File: src/rtl/dmem_master.sv
// -----------------------------------------------------------------------------
// dmem_master
//
// Bridges a single-outstanding CPU load/store request onto a simple
// ce/ready data-memory port. The request is checked for natural alignment,
// then either answered immediately with a misalign fault, or turned into one
// registered memory access that is held until mem_ready arrives or a cycle
// budget of TIMEOUT runs out. Load data is lane-selected and sign/zero
// extended. Stores return zero.
//
// Parameters
//   TIMEOUT       maximum cycles mem_ce stays high waiting for mem_ready
//
// Ports
//   clk, rst      clock, synchronous active-high reset
//   req_*         CPU request (valid, we, size, unsigned, addr, wdata)
//   busy          CPU stall: in ACCESS, and in IDLE while req_valid is high
//   resp_valid    one-cycle completion pulse
//   resp_rdata    extended load data (0 for stores and faults)
//   misalign      alignment fault, qualified by resp_valid
//   timeout_err   no-ready fault, qualified by resp_valid
//   mem_ce/we/addr/wr_data/byte_sel   registered memory request
//   mem_rd_data, mem_ready            memory response
// -----------------------------------------------------------------------------
module dmem_master #(
    parameter int unsigned TIMEOUT = 15
) (
    input  logic        clk,
    input  logic        rst,
    input  logic        req_valid,
    input  logic        req_we,
    input  logic [1:0]  req_size,
    input  logic        req_unsigned,
    input  logic [31:0] req_addr,
    input  logic [31:0] req_wdata,
    output logic        busy,
    output logic        resp_valid,
    output logic [31:0] resp_rdata,
    output logic        misalign,
    output logic        timeout_err,
    output logic        mem_ce,
    output logic        mem_we,
    output logic [31:0] mem_addr,
    output logic [31:0] mem_wr_data,
    output logic [3:0]  mem_byte_sel,
    input  logic [31:0] mem_rd_data,
    input  logic        mem_ready
);

    // Counter only needs to reach TIMEOUT-1.
    localparam int unsigned CntW = (TIMEOUT > 1) ? $clog2(TIMEOUT) : 1;

    typedef enum logic [1:0] {
        StIdle,
        StAccess,
        StResp
    } state_t;

    state_t            r_state,        w_state_next;
    logic [CntW-1:0]   r_count,        w_count_next;
    logic              r_mem_ce,       w_mem_ce_next;
    logic              r_mem_we,       w_mem_we_next;
    logic [31:0]       r_mem_addr,     w_mem_addr_next;
    logic [31:0]       r_mem_wr_data,  w_mem_wr_data_next;
    logic [3:0]        r_mem_byte_sel, w_mem_byte_sel_next;
    logic [1:0]        r_size,         w_size_next;
    logic              r_unsigned,     w_unsigned_next;
    logic              r_we,           w_we_next;
    logic [1:0]        r_lane,         w_lane_next;
    logic [31:0]       r_rdata,        w_rdata_next;
    logic              r_misalign,     w_misalign_next;
    logic              r_timeout,      w_timeout_next;

    logic              w_busy;
    logic              w_misaligned;
    logic [3:0]        w_req_byte_sel;
    logic [31:0]       w_req_wr_data;
    logic [31:0]       w_rd_shift;
    logic [31:0]       w_load_data;

    // ---------------------------------------------------------------------
    // Request decode (combinational on the live request inputs)
    // ---------------------------------------------------------------------
    always_comb begin
        w_misaligned   = 1'b0;
        w_req_byte_sel = 4'b1111;
        w_req_wr_data  = req_wdata;
        case (req_size)
            2'b00: begin
                w_req_byte_sel = 4'b0001 << req_addr[1:0];
                w_req_wr_data  = {4{req_wdata[7:0]}};
            end
            2'b01: begin
                w_misaligned   = req_addr[0];
                w_req_byte_sel = 4'b0011 << {req_addr[1], 1'b0};
                w_req_wr_data  = {2{req_wdata[15:0]}};
            end
            default: begin
                // 2'b11 behaves as a word access.
                w_misaligned   = (req_addr[1:0] != 2'b00);
                w_req_byte_sel = 4'b1111;
                w_req_wr_data  = req_wdata;
            end
        endcase
    end

    // ---------------------------------------------------------------------
    // Load lane extraction. Accesses are aligned, so shifting by lane*8
    // brings the addressed byte or halfword down to bit 0 in both cases.
    // ---------------------------------------------------------------------
    always_comb begin
        w_rd_shift  = mem_rd_data >> {r_lane, 3'b000};
        w_load_data = mem_rd_data;
        case (r_size)
            2'b00:   w_load_data = {{24{~r_unsigned & w_rd_shift[7]}}, w_rd_shift[7:0]};
            2'b01:   w_load_data = {{16{~r_unsigned & w_rd_shift[15]}}, w_rd_shift[15:0]};
            default: w_load_data = mem_rd_data;
        endcase
    end

    // ---------------------------------------------------------------------
    // State and datapath registers
    // ---------------------------------------------------------------------
    always_ff @(posedge clk) begin
        if (rst) begin
            r_state        <= StIdle;
            r_count        <= '0;
            r_mem_ce       <= 1'b0;
            r_mem_we       <= 1'b0;
            r_mem_addr     <= '0;
            r_mem_wr_data  <= '0;
            r_mem_byte_sel <= '0;
            r_size         <= '0;
            r_unsigned     <= 1'b0;
            r_we           <= 1'b0;
            r_lane         <= '0;
            r_rdata        <= '0;
            r_misalign     <= 1'b0;
            r_timeout      <= 1'b0;
        end else begin
            r_state        <= w_state_next;
            r_count        <= w_count_next;
            r_mem_ce       <= w_mem_ce_next;
            r_mem_we       <= w_mem_we_next;
            r_mem_addr     <= w_mem_addr_next;
            r_mem_wr_data  <= w_mem_wr_data_next;
            r_mem_byte_sel <= w_mem_byte_sel_next;
            r_size         <= w_size_next;
            r_unsigned     <= w_unsigned_next;
            r_we           <= w_we_next;
            r_lane         <= w_lane_next;
            r_rdata        <= w_rdata_next;
            r_misalign     <= w_misalign_next;
            r_timeout      <= w_timeout_next;
        end
    end

    // ---------------------------------------------------------------------
    // Next-state logic
    // ---------------------------------------------------------------------
    always_comb begin
        w_state_next        = r_state;
        w_count_next        = r_count;
        w_mem_ce_next       = r_mem_ce;
        w_mem_we_next       = r_mem_we;
        w_mem_addr_next     = r_mem_addr;
        w_mem_wr_data_next  = r_mem_wr_data;
        w_mem_byte_sel_next = r_mem_byte_sel;
        w_size_next         = r_size;
        w_unsigned_next     = r_unsigned;
        w_we_next           = r_we;
        w_lane_next         = r_lane;
        w_rdata_next        = r_rdata;
        w_misalign_next     = r_misalign;
        w_timeout_next      = r_timeout;
        w_busy              = 1'b0;

        case (r_state)
            StIdle: begin
                w_busy = req_valid;
                if (req_valid) begin
                    w_size_next     = req_size;
                    w_unsigned_next = req_unsigned;
                    w_we_next       = req_we;
                    w_lane_next     = req_addr[1:0];
                    w_rdata_next    = '0;
                    w_timeout_next  = 1'b0;
                    if (w_misaligned) begin
                        // Fault without touching memory.
                        w_misalign_next = 1'b1;
                        w_state_next    = StResp;
                    end else begin
                        w_misalign_next     = 1'b0;
                        w_count_next        = '0;
                        w_mem_ce_next       = 1'b1;
                        w_mem_we_next       = req_we;
                        w_mem_addr_next     = {req_addr[31:2], 2'b00};
                        w_mem_wr_data_next  = w_req_wr_data;
                        w_mem_byte_sel_next = w_req_byte_sel;
                        w_state_next        = StAccess;
                    end
                end
            end

            StAccess: begin
                w_busy = 1'b1;
                if (mem_ready || (r_count == CntW'(TIMEOUT - 1))) begin
                    // Either way the access ends: drop the whole memory request.
                    w_mem_ce_next       = 1'b0;
                    w_mem_we_next       = 1'b0;
                    w_mem_addr_next     = '0;
                    w_mem_wr_data_next  = '0;
                    w_mem_byte_sel_next = '0;
                    w_count_next        = '0;
                    w_state_next        = StResp;
                    if (mem_ready) begin
                        w_rdata_next = r_we ? 32'h0 : w_load_data;
                    end else begin
                        w_timeout_next = 1'b1;
                        w_rdata_next   = '0;
                    end
                end else begin
                    w_count_next = r_count + CntW'(1);
                end
            end

            StResp: begin
                // Response lasts one cycle; clear it so outputs idle at zero.
                w_rdata_next    = '0;
                w_misalign_next = 1'b0;
                w_timeout_next  = 1'b0;
                w_state_next    = StIdle;
            end

            default: begin
                w_state_next = StIdle;
            end
        endcase
    end

    // ---------------------------------------------------------------------
    // Outputs
    // ---------------------------------------------------------------------
    // busy is combinational from req_valid; hold it low while rst is asserted.
    assign busy         = w_busy & ~rst;
    assign resp_valid   = (r_state == StResp);
    assign resp_rdata   = r_rdata;
    assign misalign     = r_misalign;
    assign timeout_err  = r_timeout;
    assign mem_ce       = r_mem_ce;
    assign mem_we       = r_mem_we;
    assign mem_addr     = r_mem_addr;
    assign mem_wr_data  = r_mem_wr_data;
    assign mem_byte_sel = r_mem_byte_sel;

endmodule

File: config.mk
export PLATFORM = ihp-sg13g2
export DESIGN_NAME = dmem_master
export DESIGN_NICKNAME = d
export VERILOG_FILES = /design/src/rtl/dmem_master.sv
export SDC_FILE = /design/constraint.sdc
export NUM_CORES = 1
export LEC_CHECK = 0
export ABC_CLOCK_PERIOD_IN_PS = 1500
export BUFFER_PORTS_ARGS = -buffer_cell sg13g2_buf_1
export CAP_MARGIN = 20
export CELL_PAD_IN_SITES_DETAIL_PLACEMENT = 2
export CELL_PAD_IN_SITES_GLOBAL_PLACEMENT = 2
export CORE_ASPECT_RATIO = 1.5
export CORE_UTILIZATION = 33
export CTS_BUF_LIST = sg13g2_buf_8
export CTS_CLUSTER_DIAMETER = 150
export DETAILED_ROUTE_END_ITERATION = 8
export GPL_TIMING_DRIVEN = 0
export PLACE_DENSITY_LB_ADDON = 0.05
export RECOVER_POWER = 100
export SKIP_LAST_GASP = 1
export SYNTH_ARGS = -nofsm -noshare
export SYNTH_HDL_FRONTEND = slang
export SYNTH_SLANG_ARGS = --single-unit
File: constraint.sdc
create_clock -name clk -period 1.5 [get_ports clk]
set_clock_uncertainty 0.1 [all_clocks]
set_input_delay 0.15 -clock clk [delete_from_list [all_inputs] [get_ports clk]]
set_output_delay 0.15 -clock clk [all_outputs]
set_load 0.005 [all_outputs]
==> results.py, run 1 <==
metrics = {
    "floorplan": {
        "core_area_um2": 30500,
        "rows": 56,
        "die_area_um2": 45100,
        "dieWidth_um": 179,
        "io_pins": 210,
        "fp.dieH_um": 252,
        "tap_cells": 0,
        "start_util_pct": 33.8,
    },
    "worst_setup_path": {
        "cp_data_arrival_time_ns": 1.52,
        "critPathLaunch": "r_state[0]$_SDFFE_PP0P_",
        "cp_num_buf_inv": 7,
        "path_class": "reg -> reg",
        "cp-start-kind": "register",
        "end_kind": "register",
        "regToRegSetupSlack_ns": 0.05,
        "critPathSlowestCell": "dfrbpq_2",
        "cp.required_ns": 1.57,
        "path_common_cell": "buf_8",
        "reg2reg_from": "r_state[0]$_SDFFE_PP0P_",
        "critical_path.max_stage_delay_ns": 0.20,
        "path_cells": "buf_8, nand2b_1, nor2_2, buf_8, a22oi_1, buf_4, buf_8, buf_16, buf_8, buf_8, nand2_1, o21ai_1",
        "critPathTopFamily": "buffers and inverters",
        "cp_max_fo": 8,
    },
    "timing": {
        "rsz0062_at_grt": "true",
        "hold_viol_final": 0,
        "postLayoutSetupSlackWorst_ns": 0.0515,
        "period_share_pct": 96.6,
        "worst_slew_pin_slew_ns": 0.258,
        "period_needed_ns": 1.45,
        "maxSlewHeadroom_pct": 89.7,
        "setup_viol": 0,
        "fmax_mhz": 690,
        "finalMaxSlewViolations": 0,
        "drv_fanout": 1,
    },
    "power_and_ir_drop": {
        "p_leak_nw": 992,
        "max-vdd-ir-drop_uv": 19600,
        "p_per_area_nw_per_um2": 560,
        "total_power_mw": 9.04,
    },
    "logic_synthesis": {
        "avgSynthCellArea_um2": 16.2,
        "ys_types": 29,
        "synth_cells": 638,
        "synth_top_area_cell": "dfrbpq_1",
        "yosysWarnings": 1,
        "yosys_register_bits": 114,
        "synth.top_cell.area_share_pct": 54.2,
        "synthesis.area_um2": 10300,
        "synth.most_common_cell": "nand2_1",
        "synth-main-ff-cell": "dfrbpq_1",
        "synth_area_leaders": "dfrbpq_1 54%, nand2_1 9.0%, o21ai_1 6.5%",
        "ys_seq_area_share_pct": 54.2,
        "synth_common_cells": "128 x nand2_1, 114 x dfrbpq_1, 74 x o21ai_1",
    },
    "routing": {
        "viasPerCell": 5.42,
        "vias": 6283,
        "first_pass_iters": 4,
        "wl_metal2_mm": 21.8,
        "drt_wl_total_mm": 37.2,
        "drcViolationCount": 0,
        "wl_metal4_mm": 1.03,
        "wl_per_cell_um": 32.1,
        "drt_iter0_drc": 345,
        "ant_nets": 0,
        "wl_metal3_mm": 14.4,
        "top_layer": "Metal4",
    },
    "cts": {
        "clk_pin_slew_ns": 0.03,
        "clockRootBuffer": "buf_8",
        "numCtsBuffers": 49,
        "clk_latency_ns": 0.30,
        "cts_tree": "done",
        "htreeDepth": 5,
        "cts_buffer_depth": 3,
        "clock_sinks": 114,
    },
    "finish": {
        "area_growth_pct": 56.5,
        "final_util_pct": 52.9,
        "drive_gt1_share_pct": 11.3,
        "seqCellArea_um2": 5590,
        "nets": 1251,
        "multi_input_area_um2": 3880,
        "diodes": 0,
        "fillers": 1931,
    },
    "global_route": {
        "antenna_found_initial": 0,
        "grt_pass1_wl_mm": 53.7,
        "grtUsageTotal_pct": 10.7,
        "overflow": 0,
        "grt_pass1_vias": 6785,
        "grt_start_max_net_pins": 17,
    },
    "job": {
        "max_cap_violations": 0,
    },
    "place": {
        "gp_congestion": 0.574,
        "io_buffers": 204,
        "pre_cts_ws_ns": -0.561,
        "dp_hpwl_mm": 26.4,
    },
    "outcome": {
        "status": "complete, but fails checks",
        "violations": "fanout limit",
    },
    "min_path": {
        "min_path_type": "in -> reg",
        "worstHoldStart": "mem_rd_data[15]",
    },
}
==> stage by stage <==
| step | std cells | hold WS (ns) | instance area [um^2] | setup TNS [ns] |
|---|---|---|---|---|
| final | 1159 | 0.0114 | 16100 | 0 |
| after floorplan | 752 | 0.156 | 11100 | 0 |
| after detailed placement | 996 | 0.177 | 12900 | -29.02 |
| after global placement | 956 | 0.170 | 12600 | 0 |
| after global routing | 1159 | 0.00342 | 16100 | -0.903 |
| after CTS | 1145 | 0.000713 | 15700 | 0 |
==> worst paths after layout <==
| kind | endpoint | cells past startpoint |
|---|---|---|
| hold / removal | resp_rdata[15]$_SDFFE_PP0P_ | 3 |
| setup reg to reg | mem_addr[29]$_SDFFE_PP0P_ | 12 |
| hold reg to reg | resp_rdata[1]$_SDFFE_PP0P_ | 2 |
| setup / recovery | mem_addr[29]$_SDFFE_PP0P_ | 12 |
==> timing repair <==
action | in CTS | in global routing
hold endpoints to repair | 67 | 1
endpoints found under the setup margin | 95 | 90
gates resized for setup | 54 | 42
hold buffers | 67 | 1
setup buffers | 20 | 18
pin swaps | 5 | 8
==> layout by cell type (no fill, tap or decap), types with 2 or more instances in the layout <==
cell type      netlist  routed
buf_1               20     270
nand2_1            128     122
tiehi                1     114
dfrbpq_1           114     112
o21ai_1             74      74
buf_8                2      68
dlygate4sd3_1        0      68
inv_1               47      61
a21oi_1             53      53
a22oi_1             53      53
nor2b_1             21      21
nand2b_1            20      19
buf_2               16      18
nor2_1              18      17
nand3_1             16      16
nand2_2             10      16
buf_16               3      12
buf_4               10       8
mux2_1               8       8
and2_1               5       5
nor2_2               3       4
nand4_1              3       3
a21o_1               3       3
nor3_1               3       2
nor4_1               2       2
tielo                1       2
dfrbpq_2             0       2
==> worst min-delay path, stage by stage <==
cell and delay (ns):
buf_1 0.09, a22oi_1 0.07, nand2_1 0.06
==> report_power, final <==
group | switching (mW) | internal (mW)
clock | 1.22 | 2.41
sequential | 0.0575 | 4.32
combinational | 0.529 | 0.494
==> routing by layer <==
layer,vias to the layer above,global-route usage [%]
Metal1,3141,-
Metal2,3026,29.4
Metal3,116,14.8
Metal4,0,0.226
Metal5,-,0
==> kinds of logic (layout without fill, tap and decap cells) <==
group | count (synthesis) | in the layout | share of synthesized area (%)
mux | 9 | 9 | 1.78
buf+inv | 98 | 505 | 8.48
flops | 114 | 114 | 54.2
compound gates | 183 | 183 | 17.1
other cells | 2 | 116 | 0.141
simple gates | 231 | 231 | 18.2
xor+xnor | 1 | 1 | 0.141
==> flip-flops by register name, indices dropped and copies added (netlist names), 2 cells and up <==
register      cells
r_size            2
mem_byte_sel      4
r_lane            2
mem_addr         30
r_count           4
r_state           2
mem_wr_data      32
resp_rdata       32
==> area by class of cell <==
class / instances / area share [%]
multi-input combinational: 424 / 24.0
timing repair buffer: 346 / 22.3
inverter: 47 / 1.59
clock buffer: 49 / 7.16
buffer: 49 / 4.56
clock inverter: 14 / 0.472
tie: 116 / 5.22
sequential: 114 / 34.6
No activity file was read; power rests on OpenSTA's default activity.
==> run 2, diff against run 1 <==
- BUFFER_PORTS_ARGS: -buffer_cell sg13g2_buf_1 -> unset
- CORE_UTILIZATION: 33 -> 40
- DONT_BUFFER_PORTS: unset -> 1
==> results.py, run 2 (same netlist as run 1, synthesis figures left out) <==
metrics = {
    "routing": {
        "drt_iter0_drc": 501,
        "ant_nets": 0,
        "viasPerCell": 6.37,
        "drt_wl_total_mm": 42.8,
        "wl_per_cell_um": 42.8,
        "first_pass_iters": 4,
        "drcViolationCount": 0,
        "vias": 6369,
    },
    "finish": {
        "final_util_pct": 61.1,
        "drive_gt1_share_pct": 13.7,
        "layout_commonest_cell": "nand2_1",
        "layout_common_cells": "121 x nand2_1, 114 x tiehi, 113 x dfrbpq_1",
        "fillers": 1428,
        "multi_input_area_um2": 3890,
        "nets": 1091,
        "seqCellArea_um2": 5590,
        "finalInstanceArea_um2": 15400,
        "area_growth_pct": 49.1,
    },
    "floorplan": {
        "rows": 51,
        "die_area_um2": 38500,
        "tap_cells": 0,
        "fp.dieH_um": 232,
        "dieWidth_um": 166,
        "start_util_pct": 41.0,
        "core_area_um2": 25200,
        "io_pins": 210,
    },
    "outcome": {
        "status": "complete, but fails checks",
        "violations": "fanout limit, setup timing",
    },
    "timing": {
        "rsz0062_at_grt": "true",
        "maxSlewHeadroom_pct": 85.1,
        "setup_viol": 2,
        "worst_slew_pin_slew_ns": 0.374,
        "period_share_pct": 102,
        "drv_fanout": 1,
        "hold_viol_final": 0,
        "finalMaxSlewViolations": 0,
        "period_needed_ns": 1.53,
        "postLayoutSetupSlackWorst_ns": -0.0314,
        "fmax_mhz": 653,
        "holdWs_ns": 0.00611,
    },
    "global_route": {
        "grt_pass1_wl_mm": 55.3,
        "grtUsageTotal_pct": 13.2,
        "grt_pass1_vias": 6299,
        "overflow": 0,
        "grt_start_max_net_pins": 17,
        "antenna_found_initial": 1,
    },
    "cts": {
        "cts_tree": "done",
        "htreeDepth": 5,
        "clk_latency_ns": 0.30,
        "clock_sinks": 114,
        "numCtsBuffers": 49,
        "cts_buffer_depth": 3,
        "clockRootBuffer": "buf_8",
        "clk_pin_slew_ns": 0.03,
    },
    "worst_setup_path": {
        "path_class": "reg -> reg",
        "end_kind": "register",
        "regToRegSetupSlack_ns": -0.03,
        "cp_data_arrival_time_ns": 1.57,
        "cp.required_ns": 1.54,
        "cp-start-kind": "register",
        "cp_max_fo": 7,
    },
    "place": {
        "placed_area_um2": 11400,
        "dp_hpwl_mm": 24.5,
        "pre_cts_ws_ns": -0.559,
        "io_buffers": 0,
        "gp_congestion": 0.585,
    },
    "power_and_ir_drop": {
        "p_per_area_nw_per_um2": 595,
        "total_power_mw": 9.15,
        "max-vdd-ir-drop_uv": 39000,
        "p_leak_nw": 734,
    },
    "job": {
        "max_cap_violations": 0,
    },
    "min_path": {
        "min_path_type": "in -> reg",
    },
}
run 2: final timing paths:
kind,end,from,cells past startpoint
setup / recovery,mem_wr_data[21]$_SDFFE_PP0P_,r_state[0]$_SDFFE_PP0P_,10
setup reg to reg,mem_wr_data[21]$_SDFFE_PP0P_,r_state[0]$_SDFFE_PP0P_,10
hold reg to reg,resp_rdata[0]$_SDFFE_PP0P_,resp_rdata[0]$_SDFFE_PP0P_,2
hold / removal,resp_rdata[7]$_SDFFE_PP0P_,mem_rd_data[7],3
run 2: critical path, cell delays in order, from the launching register on:
cell	delay, ns
dfrbpq_2	0.21
buf_16	0.08
nand2b_2	0.11
nor2_2	0.10
buf_8	0.10
nand3_1	0.12
buf_4	0.13
buf_16	0.09
buf_16	0.07
buf_2	0.09
o21ai_1	0.17
run 2: final cells by class:
type	instances	share of cell area (%)
clock inverter	14	0.495
inverter	47	1.66
multi-input combinational	424	25.3
timing repair buffer	186	18.5
antenna	1	0.0354
tie	116	5.47
clock buffer	49	7.51
sequential	114	36.3
buffer	49	4.71
run 2: power by group:
group | internal [mW] | switching [mW]
Sequential | 4.32 | 0.0990
Combinational | 0.490 | 0.501
Clock | 2.42 | 1.32
Total | 7.23 | 1.92
run 2: per-stage QoR:
| stage | TNS, ns | instances |
|---|---|---|
| final | -0.0607 | 1000 |
| after global routing | -2.93 | 1000 |
| after CTS | -0.0327 | 968 |
| after detailed placement | -30.93 | 791 |
| after global placement | 0 | 752 |
| after floorplan | 0 | 752 |
run 2: timing repair:
item,CTS,global route
setup buffers,11,33
endpoints found under the hold margin,105,0
resized for setup,51,50
pin swaps,6,15
hold buffers,105,0
gates cloned,0,0
endpoints found under the setup margin,97,91
run 2: metal layers:
layer / vias to the layer above / track usage, % / wire length (um)
Metal3: 257 / 17.8 / 16200
Metal1: 2833 / - / -
Metal4: 0 / 0.259 / 2370
Metal2: 3279 / 37.1 / 24200
Metal5: - / 0 / 0
==> run 3, diff against run 2 <==
- PLACE_DENSITY_LB_ADDON: 0.05 -> 0.08
==> results.py, run 3 (same netlist as run 1, synthesis figures left out) <==
metrics = {
    "outcome": {
        "status": "complete, but fails checks",
        "violations": "hold timing, fanout limit, setup timing",
    },
    "timing": {
        "finalMaxSlewViolations": 0,
        "period_share_pct": 102,
        "rsz0062_at_grt": "true",
        "worst_slew_pin_slew_ns": 0.370,
        "drv_fanout": 1,
        "maxSlewHeadroom_pct": 85.3,
        "postLayoutSetupSlackWorst_ns": -0.0350,
        "setup_tns_ns": -0.0373,
        "fmax_mhz": 651,
        "holdWs_ns": -0.136,
        "hold_viol_final": 2,
        "period_needed_ns": 1.53,
        "setup_viol": 2,
    },
    "cts": {
        "cts_buffer_depth": 3,
        "clock_sinks": 114,
        "clockRootBuffer": "buf_8",
        "clk_latency_ns": 0.30,
        "clk_pin_slew_ns": 0.03,
        "ctsHoldBuffers": 106,
        "numCtsBuffers": 49,
        "htreeDepth": 5,
        "cts_tree": "done",
    },
    "finish": {
        "layout_common_cells": "127 x nand2_1, 114 x tiehi, 112 x dfrbpq_1",
        "nets": 1088,
        "diodes": 0,
        "multi_input_area_um2": 3880,
        "layout_commonest_cell": "nand2_1",
        "area_growth_pct": 46.5,
        "finalInstanceArea_um2": 15100,
        "fillers": 1440,
        "drive_gt1_share_pct": 13.7,
        "seqCellArea_um2": 5590,
    },
    "worst_setup_path": {
        "cp-start-kind": "primary input",
        "critical_path.max_stage_delay_ns": 0.41,
        "cp_max_fo": 8,
        "path_class": "in -> reg",
        "path_cells": "buf_2, buf_1, buf_1, buf_1, a21oi_1, a21oi_1, dlygate4sd3_1, o21ai_1",
        "path_common_cell": "buf_1",
        "critPathSlowestCell": "dlygate4sd3_1",
        "end_kind": "register",
        "cp_data_arrival_time_ns": 1.58,
        "cp.required_ns": 1.55,
    },
    "power_and_ir_drop": {
        "max-vdd-ir-drop_uv": 11700,
        "p_per_area_nw_per_um2": 598,
        "p_leak_nw": 744,
    },
    "routing": {
        "first_pass_iters": 4,
        "vias": 6269,
        "viasPerCell": 6.29,
        "wl_metal2_mm": 22.8,
        "wl_metal4_mm": 2.07,
        "drcViolationCount": 0,
        "drt_wl_total_mm": 40.7,
        "drt_iter0_drc": 451,
        "ant_nets": 0,
        "wl_metal3_mm": 15.8,
        "wl_per_cell_um": 40.8,
    },
    "floorplan": {
        "start_util_pct": 41.0,
        "core_area_um2": 25200,
        "tap_cells": 0,
        "rows": 51,
        "die_area_um2": 38500,
        "fp.dieH_um": 232,
        "dieWidth_um": 166,
        "io_pins": 210,
    },
    "global_route": {
        "top_usage_layer": "Metal2",
        "overflow": 0,
        "grt_pass1_vias": 6450,
        "metal4_usage_pct": 0.635,
        "antenna_found_initial": 0,
        "use_metal2_pct": 37.2,
        "grt_start_max_net_pins": 17,
        "grtUsageTotal_pct": 13.3,
        "metal3_usage_pct": 17.9,
        "grt_pass1_wl_mm": 56.0,
    },
    "job": {
        "max_cap_violations": 0,
    },
    "place": {
        "pre_cts_ws_ns": -0.512,
        "dp_hpwl_mm": 23.5,
        "placed_area_um2": 11400,
        "io_buffers": 0,
        "gp_congestion": 0.571,
    },
    "min_path": {
        "min_path_type": "in -> reg",
    },
}
[run 3: cell types whose count changed in the layout (fill, tap and decap cells not counted), sizes merged]
cell,before,now
dlygate4sd3,105,106
buf,179,175
antennanp,1,0
[run 3: worst max-delay path, delay by kind of cell]
kind                   cells  cell delay [ns]
buffers and inverters      5             1.04
AO/OA/AOI/OAI              3             0.40
[run 3: final timing paths]
| kind | from | end | slack [ns] | cells past startpoint |
|---|---|---|---|---|
| min | req_we | r_we$_SDFFE_PP0P_ | -0.14 | 2 |
| max reg2reg | r_state[0]$_SDFFE_PP0P_ | mem_wr_data[26]$_SDFFE_PP0P_ | 0.01 | 12 |
| max | req_size[1] | mem_wr_data[26]$_SDFFE_PP0P_ | -0.03 | 8 |
| min reg2reg | mem_addr[7]$_SDFFE_PP0P_ | mem_addr[7]$_SDFFE_PP0P_ | 0.20 | 2 |
[run 3: what timing repair did]
item | in CTS | in global routing
setup endpoints to repair | 95 | 95
endpoints found under the hold margin | 106 | 2
pin swaps | 6 | 9
setup buffers | 29 | 20
gates resized for setup | 34 | 55
[run 3: layer usage]
metal	vias to the layer above	part of all wire, %
Metal1	2821	-
Metal2	3217	56
Metal3	231	39
Metal4	0	5.1
Metal5	-	0
[run 3: where the power goes]
part / switching (mW) / internal (mW) / total [mW]
registers: 0.0980 / 4.32 / 4.42
clock network: 1.27 / 2.42 / 3.69
logic: 0.480 / 0.444 / 0.924
[run 3: stage by stage]
stage               utilization (%)  total power, mW  instances
global route                   60.0             9.25        996
global placement               44.3             4.92        752
CTS                            58.4             8.77        986
floorplan                         -             4.78        752
finish                         60.0             9.04        996
detailed placement             45.4             4.97        791
[run 3: layout make-up]
class	instances	share of cell area (%)
tie	116	5.57
inverter	47	1.69
clock buffer	49	7.65
timing repair buffer	184	17.5
clock inverter	14	0.504
sequential	114	37.0
multi-input combinational	424	25.7
buffer	48	4.41
